$ cat src/rtl/quantum_scheduler.sv
// quantum_scheduler
//   Preemption and context-switch unit for NPROC process slots. Tracks the
//   running process, a saved-PC table, a ready mask and a quantum counter.
//   Drives the PC jump target and shift-mode control whenever the OS is
//   entered (halt or quantum expiry) or a process is dispatched. Also offers
//   a round-robin suggestion for the next process to run.
//
// Optional feature: define QSCHED_PREEMPT_CNT_EN to get a saturating 16-bit
//   count of preemption events on preempt_cnt; otherwise preempt_cnt is 0.
//
// Ports
//   clock, reset          rising-edge clock, asynchronous active-high reset
//   cfg_op, cfg_data      1 quantum, 2 mp_en (bit0), 3 OS entry address
//   halt, delay           program finished / PC stall (counter holds)
//   exec_proc, exec_pid   OS dispatch request and target slot
//   pc                    current instruction address
//   rd_pid, saved_pc      combinational read port of the saved-PC table
//   cs_req, new_addr      preemption now / PC jump target
//   shift                 0 none, 1 enter OS, 2 enter process
//   cur_pid, ready        running/last process, per-slot ready mask
//   next_pid, next_valid  round-robin suggestion, some slot ready
//   in_proc               1 while a process runs
//   preempt_cnt           preemption event count (optional)
module quantum_scheduler #(
  parameter int ADDR_W      = 12,
  parameter int CNT_W       = 32,
  parameter int NPROC       = 4,
  parameter int PID_W       = 2,
  parameter int QUANTUM_RST = 500000
) (
  input  logic              clock,
  input  logic              reset,
  input  logic [1:0]        cfg_op,
  input  logic [CNT_W-1:0]  cfg_data,
  input  logic              halt,
  input  logic              delay,
  input  logic              exec_proc,
  input  logic [PID_W-1:0]  exec_pid,
  input  logic [ADDR_W-1:0] pc,
  input  logic [PID_W-1:0]  rd_pid,
  output logic              cs_req,
  output logic [ADDR_W-1:0] new_addr,
  output logic [1:0]        shift,
  output logic [ADDR_W-1:0] saved_pc,
  output logic [PID_W-1:0]  cur_pid,
  output logic [NPROC-1:0]  ready,
  output logic [PID_W-1:0]  next_pid,
  output logic              next_valid,
  output logic              in_proc,
  output logic [15:0]       preempt_cnt
);

  typedef enum logic {OS = 1'b0, PROC = 1'b1} stateT;

  stateT             state, stateNext;
  logic [CNT_W-1:0]  cnt;
  logic [CNT_W-1:0]  quantum;
  logic              mpEn;
  logic [ADDR_W-1:0] osAddr;
  logic [ADDR_W-1:0] pcTable [NPROC];
  logic [NPROC-1:0]  readyMask;
  logic [PID_W-1:0]  curPid;

  logic              haltEv;
  logic              preempt;
  logic              dispatch;
  logic [PID_W-1:0]  scanPid;
  logic [PID_W-1:0]  nextPidC;
  logic              found;

  // Halt has priority over an expired quantum: the process leaves for good
  // and the switch is not counted as a preemption.
  assign haltEv   = (state == PROC) && halt;
  assign preempt  = (state == PROC) && !halt && mpEn && (quantum != '0) && (cnt >= quantum);
  assign dispatch = (state == OS) && exec_proc;

  always_comb begin
    stateNext = state;
    shift     = 2'd0;
    new_addr  = pcTable[exec_pid];
    if (dispatch) begin
      stateNext = PROC;
      shift     = 2'd2;
    end else if (haltEv || preempt) begin
      stateNext = OS;
      shift     = 2'd1;
      new_addr  = mpEn ? osAddr : '0;
    end
  end

  // Round-robin scan starting just after the current process; the current
  // process itself is the last candidate (offset NPROC wraps to 0).
  always_comb begin
    nextPidC = '0;
    found    = 1'b0;
    scanPid  = '0;
    for (int k = 1; k <= NPROC; k++) begin
      scanPid = curPid + PID_W'(k);
      if (!found && readyMask[scanPid]) begin
        nextPidC = scanPid;
        found    = 1'b1;
      end
    end
  end

  always_ff @(posedge clock or posedge reset) begin
    if (reset) begin
      state     <= OS;
      cnt       <= '0;
      quantum   <= CNT_W'(QUANTUM_RST);
      mpEn      <= 1'b0;
      osAddr    <= '0;
      readyMask <= '0;
      curPid    <= '0;
      for (int i = 0; i < NPROC; i++) pcTable[i] <= '0;
    end else begin
      state <= stateNext;
      case (cfg_op)
        2'd1:    quantum <= cfg_data;
        2'd2:    mpEn    <= cfg_data[0];
        2'd3:    osAddr  <= cfg_data[ADDR_W-1:0];
        default: ;
      endcase
      if (dispatch) begin
        curPid              <= exec_pid;
        readyMask[exec_pid] <= 1'b1;
        cnt                 <= '0;
      end else if (haltEv) begin
        pcTable[curPid]   <= pc;
        readyMask[curPid] <= 1'b0;
        cnt               <= '0;
      end else if (preempt) begin
        pcTable[curPid] <= pc;
        cnt             <= '0;
      end else if (state == PROC && mpEn && !delay && cnt != '1) begin
        cnt <= cnt + 1'b1;
      end
    end
  end

`ifdef QSCHED_PREEMPT_CNT_EN
  logic [15:0] preemptCnt;
  always_ff @(posedge clock or posedge reset) begin
    if (reset) preemptCnt <= '0;
    else if (preempt && preemptCnt != 16'hFFFF) preemptCnt <= preemptCnt + 16'd1;
  end
  assign preempt_cnt = preemptCnt;
`else
  assign preempt_cnt = 16'd0;
`endif

  assign cs_req     = preempt;
  assign saved_pc   = pcTable[rd_pid];
  assign cur_pid    = curPid;
  assign ready      = readyMask;
  assign next_pid   = nextPidC;
  assign next_valid = |readyMask;
  assign in_proc    = (state == PROC);

endmodule

$ cat config.mk
export PLATFORM = asap7
export DESIGN_NAME = quantum_scheduler
export DESIGN_NICKNAME = d
export VERILOG_FILES = /design/src/rtl/quantum_scheduler.sv
export SDC_FILE = /design/constraint.sdc
export NUM_CORES = 1
export LEC_CHECK = 0
export BUFFER_PORTS_ARGS = -buffer_cell BUFx2_ASAP7_75t_R
export CORE_ASPECT_RATIO = 1.75
export CORE_MARGIN = 3
export CORE_UTILIZATION = 50
export CORNER = WC
export CTS_BUF_LIST = BUFx4_ASAP7_75t_R
export CTS_CLUSTER_DIAMETER = 20
export DETAILED_ROUTE_END_ITERATION = 7
export GPL_TIMING_DRIVEN = 0
export PLACE_DENSITY = 0.84
export SLEW_MARGIN = 20
export SYNTH_ARGS = -nofsm -noshare
export SYNTH_HDL_FRONTEND = slang
export SYNTH_SLANG_ARGS = --single-unit
$ cat constraint.sdc
# times in ps, capacitances in fF
create_clock -name clock -period 2080 [get_ports clock]
set_clock_uncertainty 15 [all_clocks]
set_input_delay 104 -clock clock [delete_from_list [all_inputs] [get_ports clock]]
set_output_delay 104 -clock clock [all_outputs]
set_load 2 [all_outputs]
$ cat asap7_excerpts/config.mk
# Some lines of asap7/config.mk
# The design's config.mk overrides what is set with ?=.
export DONT_USE_CELLS          = *x1p*_ASAP7* *xp*_ASAP7*
export DONT_USE_CELLS          += SDF* ICG*
export MIN_ROUTING_LAYER       ?= M2
export MIN_CLK_ROUTING_LAYER   ?= M4
export MAX_ROUTING_LAYER       ?= M7
$ cat asap7_excerpts/tech.lef
# Some lines of asap7/lef/asap7_tech_1x_201209.lef
LAYER M2
  TYPE ROUTING ;
  DIRECTION HORIZONTAL ;
  WIDTH 0.018 ;
  PITCH 0.045 0.036 ;
END M2
LAYER M3
  TYPE ROUTING ;
  DIRECTION VERTICAL ;
  PITCH 0.036 ;
  WIDTH 0.018 ;
END M3
LAYER M4
  TYPE ROUTING ;
  DIRECTION HORIZONTAL ;
  PITCH 0.048 ;
  WIDTH 0.024 ;
END M4
LAYER M5
  TYPE ROUTING ;
  DIRECTION VERTICAL ;
  PITCH 0.048 ;
  WIDTH 0.024 ;
END M5
LAYER M6
  TYPE ROUTING ;
  DIRECTION HORIZONTAL ;
  PITCH 0.064 ;
  WIDTH 0.032 ;
END M6
LAYER M7
  TYPE ROUTING ;
  DIRECTION VERTICAL ;
  PITCH 0.064 ;
  WIDTH 0.032 ;
  TYPE ROUTING ;
  DIRECTION VERTICAL ;
END M7
# Some lines of asap7/lef/asap7sc7p5t_28_R_1x_220121a.lef
SITE asap7sc7p5t
  CLASS CORE ;
  SIZE 0.054 BY 0.270 ;
END asap7sc7p5t
$ cat asap7_excerpts/setRC.tcl
# Some lines of asap7/setRC.tcl
# kohm/um and fF/um, for estimates until the routed wires are extracted.
set_layer_rc -layer M2 -resistance 4.62311E-02 -capacitance 1.84542E-01
set_layer_rc -layer M3 -resistance 3.63251E-02 -capacitance 1.53955E-01
set_layer_rc -layer M4 -resistance 2.03083E-02 -capacitance 1.89434E-01
set_layer_rc -layer M5 -resistance 1.93005E-02 -capacitance 1.71593E-01
set_layer_rc -layer M6 -resistance 1.18619E-02 -capacitance 1.76146E-01
set_layer_rc -layer M7 -resistance 1.25311E-02 -capacitance 1.47030E-01
set_wire_rc -signal -resistance 3.23151E-02 -capacitance 1.73323E-01
set_wire_rc -clock -resistance 5.13971E-02 -capacitance 1.44549E-01
$ cat asap7_excerpts/cells.lib
/* Excerpt of the cell library that the flow read, with its values unchanged. Cells: for some kinds
   of gate, the type with the most total area after synthesis of the first run. It also covers part
   of the worst setup path after synthesis of the first run. Some of that path's arcs have their
   delay table, with only the index points near the path's slews and loads. Of an arc's conditions,
   only those that set its delay on the path are kept. Further tables are examples, with their first
   few index points only. All files have the units and conditions of the first. Other cells,
   attributes and tables are omitted. */
/* asap7/lib/NLDM/asap7sc7p5t_AO_RVT_SS_nldm_211120.lib.gz */
library (asap7sc7p5t_AO_RVT_SS_nldm_211120) {
  delay_model : table_lookup;
  capacitive_load_unit (1,ff);
  leakage_power_unit : "1pW";
  time_unit : "1ps";
  voltage_unit : "1V";
  input_threshold_pct_fall : 50;
  input_threshold_pct_rise : 50;
  nom_temperature : 100;
  nom_voltage : 0.63;
  output_threshold_pct_fall : 50;
  output_threshold_pct_rise : 50;
  slew_lower_threshold_pct_fall : 10;
  slew_lower_threshold_pct_rise : 10;
  slew_upper_threshold_pct_fall : 90;
  slew_upper_threshold_pct_rise : 90;
  operating_conditions (PVT_0P63V_100C) {
    process : 1;
    temperature : 100;
    voltage : 0.63;
  }
  lu_table_template (delay_template_7x7_x1) {
    variable_1 : input_net_transition;
    variable_2 : total_output_net_capacitance;
  }
  cell (AO21x1_ASAP7_75t_R) {
    area : 0.08748;
    leakage_power () {
      value : 1595.57;
    }
    pin (Y) {
      direction : output;
      function : "(A1 * A2) + (B)";
    }
    pin (A1) {
      direction : input;
      capacitance : 0.514506;
    }
    pin (A2) {
      direction : input;
      capacitance : 0.528252;
    }
    pin (B) {
      direction : input;
      capacitance : 0.529141;
    }
  }
  cell (AO221x1_ASAP7_75t_R) {
    area : 0.1458;
    pin (Y) {
      direction : output;
      function : "(A1 * A2) + (B1 * B2) + (C)";
      timing () {
        related_pin : "B1";
        timing_sense : positive_unate;
        timing_type : combinational;
        when : "(A1 * !A2 * B2 * !C)";
        cell_fall (delay_template_7x7_x1) {
          index_1 ("5, 10, 20, 40");
          index_2 ("0.72, 1.44");
          values ( \
            "41.4094, 46.9065", \
            "42.4893, 47.9806", \
            "44.7449, 50.2475", \
            "50.1474, 55.6475" \
          );
        }
      }
    }
    pin (A1) {
      direction : input;
      capacitance : 0.437155;
    }
    pin (A2) {
      direction : input;
      capacitance : 0.404668;
    }
    pin (B1) {
      direction : input;
      capacitance : 0.483656;
    }
    pin (B2) {
      direction : input;
      capacitance : 0.451061;
    }
    pin (C) {
      direction : input;
      capacitance : 0.447895;
    }
  }
}
/* asap7/lib/NLDM/asap7sc7p5t_INVBUF_RVT_SS_nldm_220122.lib.gz */
library (asap7sc7p5t_INVBUF_RVT_SS_nldm_211120) {
  lu_table_template (delay_template_7x7_x1) {
    variable_1 : input_net_transition;
    variable_2 : total_output_net_capacitance;
  }
  cell (BUFx2_ASAP7_75t_R) {
    area : 0.0729;
    leakage_power () {
      value : 1885.9;
    }
    pin (Y) {
      direction : output;
      function : "A";
    }
    pin (A) {
      direction : input;
      capacitance : 0.5065;
    }
  }
  cell (BUFx3_ASAP7_75t_R) {
    area : 0.08748;
    pin (Y) {
      direction : output;
      function : "A";
      timing () {
        related_pin : "A";
        timing_sense : positive_unate;
        timing_type : combinational;
        cell_rise (delay_template_7x7_x1) {
          index_1 ("10, 20, 40");
          index_2 ("2.88, 5.76, 11.52");
          values ( \
            "27.1437, 33.8478, 46.5008", \
            "30.8771, 37.5719, 50.2205", \
            "37.6256, 44.2903, 56.9299" \
          );
        }
      }
    }
    pin (A) {
      direction : input;
      capacitance : 0.587707;
    }
  }
}
/* asap7/lib/NLDM/asap7sc7p5t_OA_RVT_SS_nldm_211120.lib.gz */
library (asap7sc7p5t_OA_RVT_SS_nldm_211120) {
  lu_table_template (delay_template_7x7_x1) {
    variable_1 : input_net_transition;
    variable_2 : total_output_net_capacitance;
  }
  cell (OA211x2_ASAP7_75t_R) {
    area : 0.11664;
    pin (Y) {
      direction : output;
      function : "(A1 * B * C) + (A2 * B * C)";
      timing () {
        related_pin : "B";
        timing_sense : positive_unate;
        timing_type : combinational;
        when : "(A1 * A2 * C)";
        cell_fall (delay_template_7x7_x1) {
          index_1 ("20, 40, 80");
          index_2 ("1.44, 2.88");
          values ( \
            "57.5715, 63.7942", \
            "64.5959, 70.8144", \
            "79.7972, 85.8514" \
          );
        }
      }
    }
    pin (A1) {
      direction : input;
      capacitance : 0.452518;
    }
    pin (A2) {
      direction : input;
      capacitance : 0.481403;
    }
    pin (B) {
      direction : input;
      capacitance : 0.364942;
    }
    pin (C) {
      direction : input;
      capacitance : 0.375156;
    }
  }
  cell (OA21x2_ASAP7_75t_R) {
    area : 0.10206;
    leakage_power () {
      value : 2495.68;
    }
    pin (Y) {
      direction : output;
      function : "(A1 * B) + (A2 * B)";
    }
    pin (A1) {
      direction : input;
      capacitance : 0.513005;
    }
    pin (A2) {
      direction : input;
      capacitance : 0.542924;
    }
    pin (B) {
      direction : input;
      capacitance : 0.531608;
    }
  }
}
/* asap7/lib/NLDM/asap7sc7p5t_SEQ_RVT_SS_nldm_220123.lib */
library (asap7sc7p5t_SEQ_RVT_SS_nldm_220123) {
  power_lut_template (passive_power_template_7x1) {
    variable_1 : input_transition_time;
  }
  cell (DFFASRHQNx1_ASAP7_75t_R) {
    area : 0.37908;
    leakage_power () {
      value : 4004.39;
    }
    pin (QN) {
      direction : output;
      function : "IQN";
    }
    pin (CLK) {
      direction : input;
      capacitance : 0.433982;
      internal_power () {
        when : "(!D * !RESETN * !SETN * !QN)";
        rise_power (passive_power_template_7x1) {
          index_1 ("5, 10");
          values ( \
            "0.212268, 0.210696" \
          );
        }
      }
    }
    pin (D) {
      direction : input;
      capacitance : 0.527811;
    }
    pin (RESETN) {
      direction : input;
      capacitance : 0.704025;
    }
    pin (SETN) {
      direction : input;
      capacitance : 1.02641;
    }
    ff (IQN,IQNN) {
      clear : "!SETN";
      clocked_on : "CLK";
      next_state : "!D";
      preset : "!RESETN";
    }
  }
}
/* asap7/lib/NLDM/asap7sc7p5t_SIMPLE_RVT_SS_nldm_211120.lib.gz */
library (asap7sc7p5t_SIMPLE_RVT_SS_nldm_211120) {
  lu_table_template (delay_template_7x7_x1) {
    variable_1 : input_net_transition;
    variable_2 : total_output_net_capacitance;
  }
  cell (NAND2x1_ASAP7_75t_R) {
    area : 0.08748;
    leakage_power () {
      value : 1019.9;
    }
    pin (Y) {
      direction : output;
      function : "(!A) + (!B)";
    }
    pin (A) {
      direction : input;
      capacitance : 0.924899;
    }
    pin (B) {
      direction : input;
      capacitance : 0.924444;
    }
  }
  cell (XNOR2x2_ASAP7_75t_R) {
    area : 0.16038;
    pin (Y) {
      direction : output;
      function : "(A * B) + (!A * !B)";
      timing () {
        related_pin : "B";
        timing_sense : negative_unate;
        timing_type : combinational;
        when : "!A";
        cell_fall (delay_template_7x7_x1) {
          index_1 ("40, 80, 160, 320");
          index_2 ("1.44, 2.88, 5.76");
          values ( \
            "61.3654, 66.9726, 76.0082", \
            "69.093, 74.6678, 83.7015", \
            "80.7825, 86.3606, 95.3609", \
            "97.6364, 103.203, 112.251" \
          );
        }
      }
    }
    pin (A) {
      direction : input;
      capacitance : 0.902191;
    }
    pin (B) {
      direction : input;
      capacitance : 0.858791;
    }
  }
}
### The excerpt's cells in the synthesized netlist of the first run

Cells by type
* DFFASRHQNx1: number 132, area of all instances 50.039 um2
* OA21x2: number 124, area of all instances 12.655 um2
* NAND2x1: number 105, area of all instances 9.185 um2
* OA211x2: number 47, area of all instances 5.482 um2
* AO21x1: number 54, area of all instances 4.724 um2
* BUFx2: number 61, area of all instances 4.447 um2
* XNOR2x2: number 23, area of all instances 3.689 um2
* BUFx3: number 15, area of all instances 1.312 um2
* AO221x1: number 3, area of all instances 0.437 um2
* types not in the excerpt (30): number 303, area of all instances 26.142 um2
* all cells: number 867, area of all instances 118.113 um2

### Slew, load and delay along the worst setup path after synthesis of the first run

OpenSTA, ideal clock, no wires.

* kind: register -> output
* launch clock arrival: 0.0 ps

Arcs
* DFFASRHQNx1: pins CLK -> QN, edge in and out rise -> rise, slew at the input 0.0 ps, fanout 7, load 4.35 fF, cell delay 106.5 ps
* XNOR2x2: pins B -> Y, edge in and out rise -> fall, slew at the input 81.8 ps, fanout 1, load 0.37 fF, cell delay 65.2 ps
* OA211x2: pins C -> Y, edge in and out fall -> fall, slew at the input 14.7 ps, fanout 2, load 0.80 fF, cell delay 55.7 ps
* OA211x2: pins B -> Y, edge in and out fall -> fall, slew at the input 21.2 ps, fanout 1, load 0.48 fF, cell delay 53.9 ps
* AO221x1: pins B1 -> Y, edge in and out fall -> fall, slew at the input 19.6 ps, fanout 1, load 0.97 fF, cell delay 46.6 ps
* AOI22x1: pins A1 -> Y, edge in and out fall -> rise, slew at the input 21.8 ps, fanout 2, load 0.89 fF, cell delay 23.4 ps
* AO32x1: pins A2 -> Y, edge in and out rise -> rise, slew at the input 30.4 ps, fanout 1, load 0.59 fF, cell delay 38.1 ps
* BUFx3: pins A -> Y, edge in and out rise -> rise, slew at the input 20.6 ps, fanout 8, load 4.64 fF, cell delay 35.1 ps
* INVx1: pins A -> Y, edge in and out rise -> fall, slew at the input 28.3 ps, fanout 4, load 2.03 fF, cell delay 22.9 ps
* BUFx2: pins A -> Y, edge in and out fall -> fall, slew at the input 26.3 ps, fanout 10, load 6.56 fF, cell delay 49.7 ps
* AO21x1: pins A1 -> Y, edge in and out fall -> fall, slew at the input 39.4 ps, fanout 1, load 2.00 fF, cell delay 47.5 ps

* arrival time: 544.7 ps
* required time: 1961.0 ps
* path slack: 1416.3 ps

==> results of run 1 <==
[power breakdown]
part | internal [µW] | leakage (µW) | total, µW | switching (µW)
sequential | 73.1 | 0.323 | 87.8 | 14.3
clock | 13.8 | 0.0454 | 37.1 | 23.2
combinational | 53.2 | 0.993 | 105 | 50.5
[worst min path at each step]
| stage | from | to | slack [ps] | cells past startpoint |
|---|---|---|---|---|
| final | cfg_data[20] | quantum[20]$_DFFE_PP0P_ | 11 | 2 |
| after global routing | pc[6] | pcTable[6]$_DFFE_PP0P_ | 0.2 | 2 |
| after CTS | cfg_data[23] | quantum[23]$_DFFE_PP0P_ | 0.03 | 2 |
| after detailed placement | pcTable[38]$_DFFE_PP0P_ | pcTable[38]$_DFFE_PP0P_ | 89 | 2 |
| after global placement | pcTable[38]$_DFFE_PP0P_ | pcTable[38]$_DFFE_PP0P_ | 88 | 2 |
| after floorplan | pcTable[38]$_DFFE_PP0P_ | pcTable[38]$_DFFE_PP0P_ | 85 | 2 |
[critical path, delay by kind of cell, from the launching register on]
kind | cells | cell delay [ps]
flops | 1 | 126
xor+xnor | 1 | 68
compound gates | 7 | 321
buf+inv | 3 | 136
[per-stage QoR]
step / cell area [µm²] / power [µW] / utilization
after floorplan: 124 / 169 / -
after global placement: 135 / 191 / 0.586
after detailed placement: 137 / 193 / 0.592
after CTS: 140 / 229 / 0.607
after global routing: 142 / 238 / 0.616
final: 142 / 230 / 0.616
[kinds of logic after synthesis]
logic type,share of synthesized area
simple gates,0.188
xor+xnor,0.0368
flops,0.424
other cells,0.000741
compound gates,0.264
buf+inv,0.0859
fa+ha+maj,0.00111
[Yosys cell counts (all sizes together)]
cell type,instances,share of area
OAI22,4,0.0049
XOR2,3,0.0041
AND3,29,0.021
AOI22,5,0.0062
AO22,4,0.0044
INV,91,0.034
AND4,13,0.011
TIELO,1,0.00037
TIEHI,1,0.00037
OR4,9,0.0079
BUF,79,0.052
OR2,14,0.010
AOI21,2,0.0020
NOR2,17,0.013
OR5,5,0.0051
OR3,42,0.031
AO21,54,0.040
AO221,3,0.0037
NAND2,105,0.078
AO32,5,0.0049
AND2,6,0.0044
OA211,47,0.046
AOI211,2,0.0030
MAJ,1,0.0011
AO222,3,0.0044
OA21,124,0.11
XNOR2,24,0.033
NOR3,1,0.0014
OAI21,35,0.035
AND5,4,0.0040
DFFASRHQN,132,0.42
OA22,2,0.0025
[final cells by class]
cell class,instances,area (µm²)
inverter,91,4.02
sequential,132,50.0
tap,148,4.32
timing repair buffer,130,10.5
clock buffer,17,1.74
buffer,79,6.17
clock inverter,15,1.15
multi-input combinational,563,57.8
fill,1209,88.7
tie,148,6.47
[registers in the layout (all words and copies together) (netlist names)]
name / flops
osAddr: 12
in_proc: 1
cur_pid: 2
quantum: 32
ready: 4
mpEn: 1
cnt: 32
pcTable: 48
[routing by layer]
metal | wire length, µm | GRT usage | up-vias | share of wire
M7 | 0 | 0 | - | 0
M6 | 0 | 0 | 0 | 0
M5 | 91 | 0.0233 | 2 | 0.030
M4 | 439 | 0.0367 | 85 | 0.14
M3 | 1690 | 0.181 | 607 | 0.55
M2 | 847 | 0.143 | 5170 | 0.28
M1 | - | - | 3404 | -
[cell usage in the layout, fill, tap and decap left out, types with 6 or more instances in the layout]
master and count:
AND2x2 6, AND3x1 29, AND4x1 13, AO21x1 54, BUFx2 187, BUFx3 15, BUFx4 17, DFFASRHQNx1 132
INVx1 90, INVx4 6, NAND2x1 105, NOR2x1 17, OA211x2 47, OA21x2 124, OAI21x1 35, OR2x2 14
OR3x1 39, OR4x1 8, TIEHIx1 132, TIELOx1 16, XNOR2x2 23
==> impl_metrics.toml, run 1 <==
[placement]
place.gp.congestion = 0.563
place_ws_ps = 1326
placement.io_buffers = 89
dpl.hpwl_um = 2460
dp_cells = 1254

[detailed_routing]
dr.pass1.iters = 4
vias_per_cell = 7.01
vias = 9268
drc = 0
ant_nets = 0
wl_per_cell_um = 2.32
drt_iter0_drc = 213
drt_wl_total_um = 3070

[sta]
tightest_slew_ps = 133
fin_crit_ps = 887
layout_setup_ws_ps = 1193
rsz0062_at_grt = "false"
fin_hold_ws_ps = 10.6
timing.final.crit_share = 0.427
fmax_mhz = 1130
slew_headroom = 0.583
setup_tns_ps = 0
hold_viol = 0
setup_viol = 0
report.final.slew_viol_count = 0

[worst_setup_path]
r2r_cells = 10
slowest_delay_ps = 126
path_class = "register to primary output"
critPathRequiredTime_ps = 1961
crit_path_cell_trace = "XNOR2x2, OA211x2, OA211x2, AO221x1, AOI22x1, AO32x1, BUFx3, BUFx2, OA21x2, AO21x1, BUFx2"
crit_path_start = "cnt[7]$_DFFE_PP0P_"
reg2reg_from = "cnt[7]$_DFFE_PP0P_"
reg2reg_slack_ps = 1390
setup.worst_path.end_class = "primary output"
cp_slowest_cell = "DFFASRHQNx1"
cp.arrival_ps = 768
crit_end = "new_addr[10]"
crit_path_start_kind = "register"
worstPathMaxFanout = 10
r2r-end = "cnt[19]$_DFFE_PP0P_"

[clock_tree]
ctsResizeCount = 0
tritoncts = "built"
clk_latency_ps = 115
clock_path_buffers = 2
holdBufCountCts = 8
tritoncts.num_buffers = 17
postCtsSetupBuffers = 0
path_clk_slew_ps = 35
cts_sinks = 132
htreeDepth = 4
cts_root_buffer = "BUFx4"

[status]
status = "finished clean"

[global_routing]
grt_usage = 0.0795
overflow = 0
grt_start_max_net_pins = 32
grt_pass1_wl_um = 4590
grt_pass1_vias = 8355

[worst_hold_path]
min_path_type = "primary input to register"

[die]
die_x_um = 17.6
initial_core_util = 0.512
core.rowCount = 74
io_pins = 108
coreArea_um2 = 231
die_area_um2 = 464
die_y_um = 26.3

[synth]
synthDistinctLibCells = 39
syn_area_um2 = 118
ys_seq_area_frac = 0.424
yosys_warnings = 1
syn_inst = 867
synth.avg_cell_area_um2 = 0.136
synth_seq_cells = 132

[finish]
syn2layout_area_growth_pct = 20.4
instances_no_fill = 1323
n_antenna_cell = 0
fin_nets = 1217
layout-drive-gt1-share = 0.400

[power]
vdd_ir_drop_max_mv = 0.439
p_leak_uw = 1.36
power_density_nw_per_um2 = 1620

[run]
cap_violations = 0
No activity file was read; power rests on OpenSTA's default activity.
==> run 2: changes to the inputs <==
clock period = 841 ps   (was 2080 ps; I/O delays follow)
==> impl_metrics.toml, run 2 (synthesis gave the netlist of run 1 again) <==
[clock_tree]
path_clk_slew_ps = 37
tritoncts = "built"
clk_latency_ps = 114
htreeDepth = 4
cts_sinks = 132
cts_root_buffer = "BUFx4"
clock_path_buffers = 2
tritoncts.num_buffers = 17

[finish]
final_common_cell = "BUFx2"
n_antenna_cell = 0
nFillCells = 1093
biggestRegsByFlops = "pcTable (48), cnt (32), quantum (32)"
syn2layout_area_growth_pct = 28.6
multi_input_area_um2 = 57.8
fin_util = 0.658
fin_nets = 1348
mostFrequentLayoutCells = "BUFx2, DFFASRHQNx1, TIEHIx1"
seq_area_um2 = 50.0
layout-drive-gt1-share = 0.460
instances_no_fill = 1454
largest_reg_flops = 48
regMostFlops = "pcTable"

[sta]
slew_headroom = 0.521
fmax_mhz = 1230
fin_hold_ws_ps = 7.81
tightest_slew_ps = 153
fin_crit_ps = 812
timing.final.crit_share = 0.966
hold_viol = 0
setup_viol = 0
setup_tns_ps = 0
report.final.slew_viol_count = 0
rsz0062_at_grt = "false"

[power]
pwr-share-seq = 0.369
swShare = 0.386
clkPwrFrac = 0.164
internal_power_uw = 360
total_power_uw = 588
pwr-share-comb = 0.467
vdd_ir_drop_max_mv = 1.28
power_density_nw_per_um2 = 3870
p_leak_uw = 1.49
netSwitchingPower_uw = 227

[worst_setup_path]
crit_path_cell_trace = "XNOR2x2, AND4x1, AND4x1, AND4x1, AOI22x1, AO32x1, BUFx3, BUFx3, OA21x2, AO21x1, BUFx2"
slowest_delay_ps = 127
worstPathMaxFanout = 10
cp_top_family = "simple AND/OR/NAND/NOR gates"
cp_slowest_cell = "DFFASRHQNx1"
path_class = "register to primary output"
cp.arrival_ps = 755
crit_top_cell = "AND4x1"
crit_buf_inv = 3
crit_path_start_kind = "register"
setup.worst_path.end_class = "primary output"
critPathRequiredTime_ps = 784

[detailed_routing]
wirelength_m2_um = 864
dr.pass1.iters = 4
ant_nets = 0
wl_m4_um = 462
vias = 9813
wl_per_cell_um = 2.23
drc = 0
drt_iter0_drc = 211
drt_wl_total_um = 3240
vias_per_cell = 6.75
wl_m3_um = 1820

[placement]
placement.io_buffers = 89
dp_cells = 1253
dpl.hpwl_um = 2480
place.gp.congestion = 0.573

[die]
initial_core_util = 0.512
core.rowCount = 74
die_x_um = 17.6
io_pins = 108
die_area_um2 = 464
coreArea_um2 = 231
die_y_um = 26.3

[global_routing]
overflow = 0
grt_pass1_vias = 9199
grt_pass1_wl_um = 4870
grt_usage = 0.0827
grt_start_max_net_pins = 47

[status]
status = "finished clean"

[worst_hold_path]
min_path_type = "primary input to register"

[run]
cap_violations = 0
## run 2: cell types whose count changed in the layout (fill, tap and decap cells not counted)
cell     before  now
INVx2         5    2
BUFx3        15   17
INVx6         0    3
BUFx24        0    1
BUFx2       187  317
INVx5         2    3
INVx3         3    2
BUFx16f       4    2
## run 2: cell type report
cell class / instances / share of cell area
plain buffers: 79 / 0.0408
clock buffers: 17 / 0.0114
clock inverters: 15 / 0.00874
inverters: 91 / 0.0267
multi-input cells: 563 / 0.381
flip-flops and latches: 132 / 0.329
well taps: 148 / 0.0284
tie cells: 148 / 0.0426
repair buffers: 261 / 0.131
## run 2: metrics by stage
stage / worst slack, ps / instance area [µm²]
6_report: 28.6 / 152
3_3_place_gp: 145 / 135
2_1_floorplan: 228 / 125
4_1_cts: 13.1 / 150
3_5_place_dp: 143 / 136
5_1_grt: 5.97 / 152
## run 2: path summary, 6_finish.rpt
check / from / endpoint / slack [ps] / cells past startpoint
worst max-delay path: cnt[21]$_DFFE_PP0P_ / new_addr[9] / 29 / 11
worst min-delay path: exec_pid[1] / ready[2]$_DFFE_PP0P_ / 8 / 3
worst max register to register: cnt[21]$_DFFE_PP0P_ / pcTable[37]$_DFFE_PP0P_ / 126 / 12
worst min register to register: pcTable[46]$_DFFE_PP0P_ / pcTable[46]$_DFFE_PP0P_ / 89 / 2
max in group asynchronous: reset / cnt[28]$_DFFE_PP0P_ / 628 / 8
min in group asynchronous: reset / osAddr[6]$_DFFE_PP0P_ / 24 / 6
## run 2: power by group through the flow
stage                     Sequential, µW  Combinational [µW]  Clock, µW
after floorplan                      215                 201          0
after global placement               220                 249          0
after detailed placement             220                 253          0
after CTS                            217                 271       95.9
after global routing                 219                 286        101
final                                217                 275       96.3
## run 2: tightest hold or removal path: stages
cell and delay (ps):
BUFx2 32, BUFx2 49, AO21x1 40
## run 2: metal layers
| metal | global-route usage | up-vias |
|---|---|---|
| M1 | - | 3665 |
| M2 | 0.144 | 5291 |
| M3 | 0.193 | 760 |
| M4 | 0.0394 | 95 |
| M5 | 0.0211 | 2 |
| M6 | 0 | 0 |
| M7 | 0 | - |
## run 2: timing repair
| item | CTS | global route |
|---|---|---|
| hold endpoints to repair | 154 | 22 |
| setup endpoints to repair | 0 | 8 |
| setup buffers | 0 | 11 |
| hold buffers | 148 | 10 |
| gates resized for setup | 0 | 2 |
